`src/rtl/time_set_controller.sv`:
```
// Time-set controller: conditions the mode/inc/dec pushbuttons and runs an
// edit session that snapshots the live time, adjusts hours/minutes/seconds
// with wrap-around, and hands the result to the counters with a load pulse.
module time_set_controller #(
  parameter int unsigned DEBOUNCE_CYCLES = 500000,
  parameter int unsigned REPEAT_DELAY    = 25000000,  // must be >= 2
  parameter int unsigned REPEAT_PERIOD   = 5000000,
  parameter int unsigned BLINK_CYCLES    = 12500000
) (
  input  logic       Clock_50MHz,
  input  logic       reset,
  input  logic       btn_mode,
  input  logic       btn_inc,
  input  logic       btn_dec,
  input  logic [4:0] cur_hrs,
  input  logic [5:0] cur_min,
  input  logic [5:0] cur_sec,
  output logic       set_active,
  output logic [1:0] edit_field,
  output logic [4:0] edit_hrs,
  output logic [5:0] edit_min,
  output logic [5:0] edit_sec,
  output logic       blink,
  output logic       load
);

  localparam int unsigned DW   = $clog2(DEBOUNCE_CYCLES + 1);
  localparam int unsigned TMAX = (REPEAT_DELAY > REPEAT_PERIOD) ? REPEAT_DELAY : REPEAT_PERIOD;
  localparam int unsigned TW   = $clog2(TMAX + 1);
  localparam int unsigned BW   = $clog2(BLINK_CYCLES + 1);

  typedef enum logic [2:0] {RUN, EDIT_HRS, EDIT_MIN, EDIT_SEC, COMMIT} state_t;

  // Button index 0 = mode, 1 = inc, 2 = dec.
  logic [2:0] btn_raw;
  logic [2:0] press_evt;
  logic [2:1] rep_evt;

  assign btn_raw = {btn_dec, btn_inc, btn_mode};

  genvar gi;
  generate
    for (gi = 0; gi < 3; gi++) begin : g_btn
      logic          sync1_reg;
      logic          sync2_reg;
      logic          level_reg;
      logic          level_d_reg;
      logic          press_reg;
      logic [DW-1:0] cnt_reg;

      // Two-flop synchronizer, debounce counter and registered press pulse.
      always_ff @(posedge Clock_50MHz) begin
        if (reset) begin
          sync1_reg   <= 1'b0;
          sync2_reg   <= 1'b0;
          level_reg   <= 1'b0;
          level_d_reg <= 1'b0;
          press_reg   <= 1'b0;
          cnt_reg     <= '0;
        end else begin
          sync1_reg   <= btn_raw[gi];
          sync2_reg   <= sync1_reg;
          level_d_reg <= level_reg;
          press_reg   <= level_reg & ~level_d_reg;
          if (sync2_reg != level_reg) begin
            if (cnt_reg == DW'(DEBOUNCE_CYCLES - 1)) begin
              level_reg <= sync2_reg;
              cnt_reg   <= '0;
            end else begin
              cnt_reg <= cnt_reg + DW'(1);
            end
          end else begin
            cnt_reg <= '0;
          end
        end
      end

      assign press_evt[gi] = press_reg;

      if (gi != 0) begin : g_rep
        logic [TW-1:0] timer_reg;
        logic          armed_reg;
        logic          rep_reg;

        // Auto-repeat: first extra event REPEAT_DELAY after the press, then
        // every REPEAT_PERIOD; the timer only runs once the press was seen.
        always_ff @(posedge Clock_50MHz) begin
          if (reset || !level_reg) begin
            timer_reg <= '0;
            armed_reg <= 1'b0;
            rep_reg   <= 1'b0;
          end else if (press_reg) begin
            timer_reg <= TW'(REPEAT_DELAY - 2);
            armed_reg <= 1'b1;
            rep_reg   <= 1'b0;
          end else if (armed_reg && timer_reg == '0) begin
            timer_reg <= TW'(REPEAT_PERIOD - 1);
            rep_reg   <= 1'b1;
          end else if (armed_reg) begin
            timer_reg <= timer_reg - TW'(1);
            rep_reg   <= 1'b0;
          end else begin
            rep_reg <= 1'b0;
          end
        end

        // A release landing on the repeat cycle suppresses that repeat.
        assign rep_evt[gi] = rep_reg & level_reg;
      end
    end
  endgenerate

  logic ev_mode, ev_inc, ev_dec, adj_inc, adj_dec;

  assign ev_mode = press_evt[0];
  assign ev_inc  = press_evt[1] | rep_evt[1];
  assign ev_dec  = press_evt[2] | rep_evt[2];
  // Mode wins over inc/dec; inc together with dec cancels both.
  assign adj_inc = ev_inc & ~ev_dec & ~ev_mode;
  assign adj_dec = ev_dec & ~ev_inc & ~ev_mode;

  state_t        state_reg, state_next;
  logic [4:0]    hrs_reg, hrs_next;
  logic [5:0]    min_reg, min_next;
  logic [5:0]    sec_reg, sec_next;
  logic          blink_reg;
  logic [BW-1:0] blink_cnt_reg;

  // Session state and edited time registers.
  always_ff @(posedge Clock_50MHz) begin
    if (reset) begin
      state_reg <= RUN;
      hrs_reg   <= '0;
      min_reg   <= '0;
      sec_reg   <= '0;
    end else begin
      state_reg <= state_next;
      hrs_reg   <= hrs_next;
      min_reg   <= min_next;
      sec_reg   <= sec_next;
    end
  end

  // Next state, snapshot on session entry and wrap-around field adjustment.
  always_comb begin
    state_next = state_reg;
    hrs_next   = hrs_reg;
    min_next   = min_reg;
    sec_next   = sec_reg;
    case (state_reg)
      RUN: begin
        if (ev_mode) begin
          state_next = EDIT_HRS;
          hrs_next   = cur_hrs;
          min_next   = cur_min;
          sec_next   = cur_sec;
        end
      end
      EDIT_HRS: begin
        if (ev_mode)      state_next = EDIT_MIN;
        else if (adj_inc) hrs_next = (hrs_reg >= 5'd23) ? 5'd0 : hrs_reg + 5'd1;
        else if (adj_dec) hrs_next = (hrs_reg == 5'd0 || hrs_reg > 5'd23) ? 5'd23 : hrs_reg - 5'd1;
      end
      EDIT_MIN: begin
        if (ev_mode)      state_next = EDIT_SEC;
        else if (adj_inc) min_next = (min_reg >= 6'd59) ? 6'd0 : min_reg + 6'd1;
        else if (adj_dec) min_next = (min_reg == 6'd0 || min_reg > 6'd59) ? 6'd59 : min_reg - 6'd1;
      end
      EDIT_SEC: begin
        if (ev_mode)      state_next = COMMIT;
        else if (adj_inc) sec_next = (sec_reg >= 6'd59) ? 6'd0 : sec_reg + 6'd1;
        else if (adj_dec) sec_next = (sec_reg == 6'd0 || sec_reg > 6'd59) ? 6'd59 : sec_reg - 6'd1;
      end
      COMMIT:  state_next = RUN;
      default: state_next = RUN;
    endcase
  end

  // Blink: starts high on entry, toggles every BLINK_CYCLES, low in RUN.
  always_ff @(posedge Clock_50MHz) begin
    if (reset || state_next == RUN) begin
      blink_reg     <= 1'b0;
      blink_cnt_reg <= '0;
    end else if (state_reg == RUN) begin
      blink_reg     <= 1'b1;
      blink_cnt_reg <= '0;
    end else if (blink_cnt_reg == BW'(BLINK_CYCLES - 1)) begin
      blink_reg     <= ~blink_reg;
      blink_cnt_reg <= '0;
    end else begin
      blink_cnt_reg <= blink_cnt_reg + BW'(1);
    end
  end

  // Field indicator decoded from the session state.
  always_comb begin
    edit_field = 2'd0;
    case (state_reg)
      EDIT_HRS: edit_field = 2'd1;
      EDIT_MIN: edit_field = 2'd2;
      EDIT_SEC: edit_field = 2'd3;
      default:  edit_field = 2'd0;
    endcase
  end

  assign set_active = (state_reg != RUN);
  assign load       = (state_reg == COMMIT);
  assign edit_hrs   = hrs_reg;
  assign edit_min   = min_reg;
  assign edit_sec   = sec_reg;
  assign blink      = blink_reg;

endmodule

```
`config.mk`:
```
export PLATFORM = asap7
export DESIGN_NAME = time_set_controller
export DESIGN_NICKNAME = d
export VERILOG_FILES = /design/src/rtl/time_set_controller.sv
export SDC_FILE = /design/constraint.sdc
export NUM_CORES = 1
export LEC_CHECK = 0
export BUFFER_PORTS_ARGS = -buffer_cell BUFx4_ASAP7_75t_R
export CAP_MARGIN = 0
export CELL_PAD_IN_SITES_DETAIL_PLACEMENT = 2
export CELL_PAD_IN_SITES_GLOBAL_PLACEMENT = 2
export CORE_UTILIZATION = 30
export CORNER = BC
export DETAILED_ROUTE_END_ITERATION = 7
export PLACE_DENSITY_LB_ADDON = 0.1
export SYNTH_ARGS = -nofsm -noshare
export SYNTH_HDL_FRONTEND = slang
export SYNTH_SLANG_ARGS = --single-unit
```
`constraint.sdc`:
```
# times in ps, capacitances in fF
create_clock -name Clock_50MHz -period 432 [get_ports Clock_50MHz]
set_input_delay 86.4 -clock Clock_50MHz [delete_from_list [all_inputs] [get_ports Clock_50MHz]]
set_output_delay 86.4 -clock Clock_50MHz [all_outputs]
set_load 10 [all_outputs]
```
==> results of run 1 <==
[metrics by stage]
stage,setup WS [ps],power [W],std cells,cell area (µm²)
3_5_place_dp,133,0.000638,1067,130
6_report,151,0.00127,1099,137
3_3_place_gp,135,0.000639,1067,130
4_1_cts,146,0.00129,1099,137
2_1_floorplan,194,0.000630,921,125
5_1_grt,138,0.00131,1099,137
[power groups by stage]
stage,clock network [W],registers (W),logic (W)
CTS,0.000668,0.000599,0.0000199
global placement,0,0.000619,0.0000199
global route,0.000689,0.000598,0.0000206
detailed placement,0,0.000619,0.0000198
floorplan,0,0.000619,0.0000111
finish,0.000653,0.000599,0.0000194
[layer usage]
metal / GRT usage (%) / vias up / routed length (µm)
M4: 2.10 / 50 / 100
M6: 0 / 0 / 0
M7: 0 / - / 0
M1: - / 3304 / -
M2: 15.2 / 4631 / 1200
M3: 11.8 / 160 / 1170
M5: 2.19 / 0 / 65
[layout make-up]
cell class | count | area [µm²] | area share [%]
multi-input cells | 650 | 69.4 | 50.7
flip-flops and latches | 171 | 49.9 | 36.4
inverters | 52 | 2.27 | 1.66
well taps | 150 | 4.37 | 3.20
repair buffers | 44 | 4.48 | 3.27
clock inverters | 4 | 0.321 | 0.234
clock buffers | 28 | 6.20 | 4.53
[cells in the final DEF (no fill, tap or decap), types with 14 or more instances in the layout]
master	netlist	final
AND3x1	100	100
OR3x1	40	40
AOI21x1	17	17
XNOR2x2	44	44
NAND2x1	65	65
OR2x2	21	21
INVx1	52	52
OA21x2	47	47
OR5x1	14	14
OAI21x1	25	25
OR4x1	20	20
DFFHQNx1	171	171
AND4x1	30	30
NOR2x1	32	32
BUFx10	0	16
OA211x2	25	25
AND5x1	20	20
AND2x2	54	54
BUFx4	0	44
AO21x1	25	25
XOR2x2	25	25
[worst max-delay path by stage]
stage / from / endpoint / slack (ps) / cells after the start
6_report: state_reg[0]$_SDFF_PP0_ / edit_field[0] / 151 / 3
5_1_grt: state_reg[0]$_SDFF_PP0_ / load / 138 / 3
4_1_cts: state_reg[0]$_SDFF_PP0_ / edit_field[0] / 146 / 3
3_5_place_dp: reset / g_btn[2].cnt_reg[14]$_SDFF_PP0_ / 133 / 6
3_3_place_gp: reset / g_btn[2].cnt_reg[14]$_SDFF_PP0_ / 135 / 6
2_1_floorplan: reset / blink_cnt_reg[18]$_SDFF_PP0_ / 194 / 6
[cells in the mapped netlist (all sizes together), types with 5 or more instances]
library cell  instances  share of area [%]
AO221                 9                1.0
AND3                101                7.1
INV                  52                1.8
OA211                25                2.3
NOR2                 32                2.2
AOI211                6               0.84
AO21                 25                1.7
OA31                  5               0.87
BUF                  48                2.9
XOR2                 25                3.2
OR5                  14                1.3
AND5                 20                1.9
OR4                  23                1.9
OR2                  21                1.5
XNOR2                45                5.8
AND2                 56                4.0
AOI21                17                1.6
OA21                 47                3.8
NAND2                65                4.5
AO32                  7               0.65
OAI21                25                2.3
DFFHQN              171                 40
OR3                  42                3.0
AND4                 30                2.4
[cells by family after synthesis]
| family | Yosys count | synth area share, % |
|---|---|---|
| xor+xnor | 70 | 8.98 |
| simple gates | 408 | 30.3 |
| flops | 171 | 39.8 |
| buf+inv | 100 | 4.75 |
| compound gates | 172 | 16.1 |
==> results.tsv, run 1 <==
stage	metric	value	unit
status	status	finished clean	
floorplanning	start_util	30.4	%
power_and_ir_drop	ir_worst_vdd	0.00340	V
global_route	grt_max_degree	25	
synth	synth_seq_cells	171	
setup_path	end_kind	output port	
routing	drtAntennaViolNets	0	
timing	relSlewSlack	62.7	%
floorplanning	die_area	503	µm²
power_and_ir_drop	intPower	0.00102	W
power_and_ir_drop	p_seq_share	47.1	%
floorplanning	die_width	22.4	µm
setup_path	r2r-end	blink_cnt_reg[20]$_SDFF_PP0_	
synth	yosysSeqAreaShare	39.8	%
global_route	grt_remaining_overflow	0	
power_and_ir_drop	p_sw_share	19.8	%
floorplanning	die_height	22.4	µm
power_and_ir_drop	powerDensity	9290	mW/mm²
routing	vias	8145	
cells_and_area	nFillCells	2179	
routing	firstDrtPassIters	4	
routing	wl	2540	µm
min_path	holdPathEnd	g_btn[2].sync2_reg$_SDFF_PP0_	
timing	holdWs	33.9	ps
setup_path	crit_path_max_fanout	8	
synth	ys_types	39	
synth	syn_avg_cell_area	0.136	µm²
timing	skew	5.13	ps
timing	slew_violations	0	
timing	finalSetupViolations	0	
synth	ys_warn_count	1	
power_and_ir_drop	power_leakage	90.4	nW
power_and_ir_drop	clkPwrFrac	51.4	%
synth	synthFlopType	DFFHQNx1	
setup_path	cp.required	346	ps
global_route	track_usage	6.37	%
timing	timing.fmax	3560	MHz
cells_and_area	largest_register_ffs	57	
setup_path	crit_family	flip-flops	
timing	post-route-period-util	65.0	%
global_route	grt_pass1_wl	4090	µm
setup_path	reg2regPathDepth	5	
floorplanning	io_pins	44	
clock_network	cts_sinks	171	
clock_network	cts_root_buf	BUFx4	
setup_path	startpoint_type	flip-flop	
min_path	min_from	g_btn[2].sync1_reg$_SDFF_PP0_	
floorplanning	coreArea	412	µm²
setup_path	rr_startpoint	blink_cnt_reg[10]$_SDFF_PP0_	
synth	ys_async_sr_fraction	0	%
min_path	hold_path.class	flip-flop to flip-flop	
global_route	grt_pass1_vias	8054	
cells_and_area	utilization	33.2	%
setup_path	max_stage_delay	57	ps
placement	gp_congestion	0.533	
power_and_ir_drop	p_switching	0.000252	W
cells_and_area	syn2layout_area_growth	9.34	%
synth	synthCells	921	
routing	wl_per_cell	2.31	µm
setup_path	worst_ep_arrival_time	194	ps
clock_network	cts_tree	built	
synth	synthesis.area	125	µm²
routing	post-route-drc-count	0	
placement	dp_hpwl	1770	µm
flow_run	cap_violations	0	
cells_and_area	fin_nets	958	
timing	rsz0062_at_grt	false	
min_path	hold_depth	1	
clock_network	cts_buffers	17	
clock_network	clk_pin_slew_worst_paths	14	ps
setup_path	critPathKind	flip-flop to output port	
clock_network	clock_latency	68	ps
timing	max_slew.worst_pin.slew	119	ps
setup_path	cp_num_buf_inv	2	
clock_network	cts_setup_buffers	0	
setup_path	cp_slowest_cell	DFFHQNx1	
clock_network	cts.htree.levels	4	
timing	tns	0	ps
floorplanning	rows	75	
placement	port_buffers	43	
setup_path	path_cells	INVx1 > AND2x2 > BUFx4	
timing	report.final.hold_viol_count	0	
timing	fin_crit	281	ps
routing	vias_per_cell	7.41	
power_and_ir_drop	comb_power_share	1.5	%
cells_and_area	diodes	0	
routing	drt-initial-drc-count	141	
clock_network	clockBufferDepth	2	
synth	syn_nets	943	
clock_network	hold_buffers	0	
setup_path	ff2ff_setup_slack	168	ps
cells_and_area	drive_gt1_share	32.3	%
clock_network	post_cts_resize_count	0	
(Power assumes the default switching activity.)
==> run 2, diff against run 1 <==
Clock period 432 ps to 250 ps, I/O delays scaled along.
==> run 2 against run 1 <==
Effect of this change: via count grew 1.5%; register-to-register slack lost 140 ps; flip-flop and latch count is the same; combinational power grew 96%; worst hold slack lost 25 ps; critical path depth grew 1; critical path type unchanged; worst setup slack lost 140 ps.
==> results.tsv, run 2 (same netlist as run 1, synthesis figures left out) <==
stage	metric	value	unit	change
setup_path	cp_num_buf_inv	2		unchanged
cells_and_area	largest_register_ffs	57		unchanged
setup_path	cp_slowest_cell	DFFHQNx1		
cells_and_area	fin_nets	999		+4.3%
global_route	grt_remaining_overflow	0		unchanged
setup_path	worst_ep_arrival_time	187	ps	-8 ps
cells_and_area	final_common_cell	DFFHQNx1		
min_path	holdPathEnd	edit_sec[3]$_SDFFE_PP0P_		
routing	wl	2590	µm	+2.0%
routing	vias	8267		+1.5%
placement	post-place-ws	24.2	ps	-109 ps
clock_network	cts_root_buf	BUFx4		
min_path	hold_depth	3		+2
global_route	grt_max_degree	19		-24%
setup_path	max_stage_delay	38	ps	-19 ps
setup_path	rr_startpoint	blink_cnt_reg[11]$_SDFF_PP0_		
power_and_ir_drop	powerDensity	15800	mW/mm²	+70%
cells_and_area	post-route-cell-area	141	µm²	+2.9%
clock_network	cts.htree.levels	4		unchanged
setup_path	cp.required	200	ps	-146 ps
clock_network	clock_latency	67	ps	about the same
placement	placed_area	134	µm²	+2.5%
cells_and_area	diodes	0		unchanged
setup_path	path_cells	BUFx3 > NAND2x1 > NOR2x1 > BUFx4		
routing	drtAntennaViolNets	0		unchanged
global_route	grt_pass1_wl	4170	µm	+2.1%
floorplanning	start_util	30.4	%	unchanged
timing	slew_violations	0		unchanged
timing	fin_crit	237	ps	
floorplanning	io_pins	44		unchanged
routing	wl_per_cell	2.28	µm	-1.6%
cells_and_area	nFillCells	2213		+1.6%
floorplanning	coreArea	412	µm²	unchanged
global_route	grt_pass1_vias	8231		+2.2%
setup_path	r2r-end	blink_cnt_reg[7]$_SDFF_PP0_		
clock_network	cts_setup_buffers	0		unchanged
routing	vias_per_cell	7.26		-2.1%
timing	worst_slack	13.1	ps	-138 ps
timing	post-route-period-util	94.7	%	
clock_network	cts_sinks	171		unchanged
cells_and_area	stdcell_count	1139		+3.6%
routing	firstDrtPassIters	3		-1
timing	holdWs	9.10	ps	-24.8 ps
floorplanning	die_height	22.4	µm	unchanged
power_and_ir_drop	power_leakage	95.7	nW	+5.9%
timing	rsz0062_at_grt	true		
min_path	hold_path.class	input port to flip-flop		
clock_network	cts_tree	built		
setup_path	ff2ff_setup_slack	26	ps	-142 ps
cells_and_area	final_cell_mix	169 x DFFHQNx1, 99 x AND3x1, 65 x NAND2x1		
routing	post-route-drc-count	0		unchanged
floorplanning	die_area	503	µm²	unchanged
placement	gp_congestion	0.532		-0.26%
setup_path	startpoint_type	flip-flop		
timing	max_slew.worst_pin.slew	79.9	ps	-39.5 ps
setup_path	crit_family	buffers and inverters		
clock_network	cts_buffers	17		unchanged
placement	port_buffers	43		unchanged
floorplanning	die_width	22.4	µm	unchanged
setup_path	reg2regPathDepth	6		+1
clock_network	clk_pin_slew_worst_paths	13	ps	about the same
min_path	min_from	cur_sec[3]		
global_route	track_usage	6.53	%	+0.15 points
setup_path	crit_path_max_fanout	7		-1
power_and_ir_drop	ir_worst_vdd	0.00532	V	+57%
status	status	finished clean		
routing	drt-initial-drc-count	166		+18%
timing	relSlewSlack	75.0	%	+12 points
power_and_ir_drop	fin_total_pwr	0.00222	W	+75%
placement	dp.cells	1104		+3.5%
timing	skew	3.81	ps	-1.32 ps
cells_and_area	syn2layout_area_growth	12.5	%	
flow_run	cap_violations	0		unchanged
cells_and_area	drive_gt1_share	35.4	%	+3.0 points
timing	report.final.hold_viol_count	0		unchanged
timing	timing.fmax	4220	MHz	
clock_network	clockBufferDepth	2		unchanged
setup_path	critPathKind	flip-flop to output port		
floorplanning	rows	75		unchanged
setup_path	end_kind	output port		
placement	dp_hpwl	1870	µm	+5.9%
timing	finalSetupViolations	0		unchanged
[run 2: cell types whose count changed in the layout (fill, tap and decap cells not counted), moves of 2 or more]
cell,previous run,this run
DFFHQNx2,0,2
INVx5,1,3
INVx3,3,1
BUFx12,3,1
BUFx3,1,37
BUFx2,2,4
DFFHQNx1,171,169
[run 2: how the worst max path moves through the flow]
stage | start | endpoint | depth (start not counted)
2_1_floorplan | blink_cnt_reg[0]$_SDFF_PP0_ | blink_cnt_reg[17]$_SDFF_PP0_ | 6
5_1_grt | state_reg[0]$_SDFF_PP0_ | load | 4
4_1_cts | state_reg[1]$_SDFF_PP0_ | edit_field[1] | 3
3_5_place_dp | g_btn[2].level_reg$_SDFFE_PP0P_ | edit_hrs[2]$_SDFFE_PP0P_ | 5
3_3_place_gp | g_btn[1].g_rep.timer_reg[1]$_SDFFE_PP0P_ | g_btn[1].g_rep.timer_reg[22]$_SDFFE_PP0P_ | 5
6_report | state_reg[0]$_SDFF_PP0_ | load | 4
[run 2: cell type report]
class                      count  area (µm²)  area share (%)
clock buffer                  25        6.02            4.28
clock inverter                 6       0.816           0.580
multi-input combinational    650        69.4            49.3
timing repair buffer          85        8.06            5.73
inverter                      52        2.27            1.62
tap                          150        4.37            3.11
sequential                   171        49.9            35.4
[run 2: repair_timing]
action / 4_1_cts / 5_1_grt
endpoints found under the setup margin: 0 / 4
resized for setup: 0 / 3
endpoints found under the hold margin: 5 / 0
hold buffers: 4 / 0
[run 2: where the power goes]
part,switching [W],internal [W]
registers,0.00000140,0.00103
logic,0.0000162,0.0000218
clock network,0.000437,0.000709
[run 2: tightest hold or removal path: cells and delay by family]
family,cells,cell delay [ps]
compound gates,2,19
buf+inv,1,17
[run 2: through the flow]
stage,util [%],setup TNS [ps]
6_report,34.2,0
2_1_floorplan,-,0
4_1_cts,34.2,0
3_3_place_gp,32.4,0
3_5_place_dp,32.4,0
5_1_grt,34.2,-0.485
[run 2: routing by layer]
| layer | routed length (µm) | part of all wire [%] | GRT usage (%) | vias to the layer above |
|---|---|---|---|---|
| M1 | - | - | - | 3386 |
| M2 | 1220 | 47 | 15.5 | 4683 |
| M3 | 1220 | 47 | 12.3 | 152 |
| M4 | 95 | 3.7 | 2.20 | 46 |
| M5 | 56 | 2.2 | 2.00 | 0 |
| M6 | 0 | 0 | 0 | 0 |
| M7 | 0 | 0 | 0 | - |
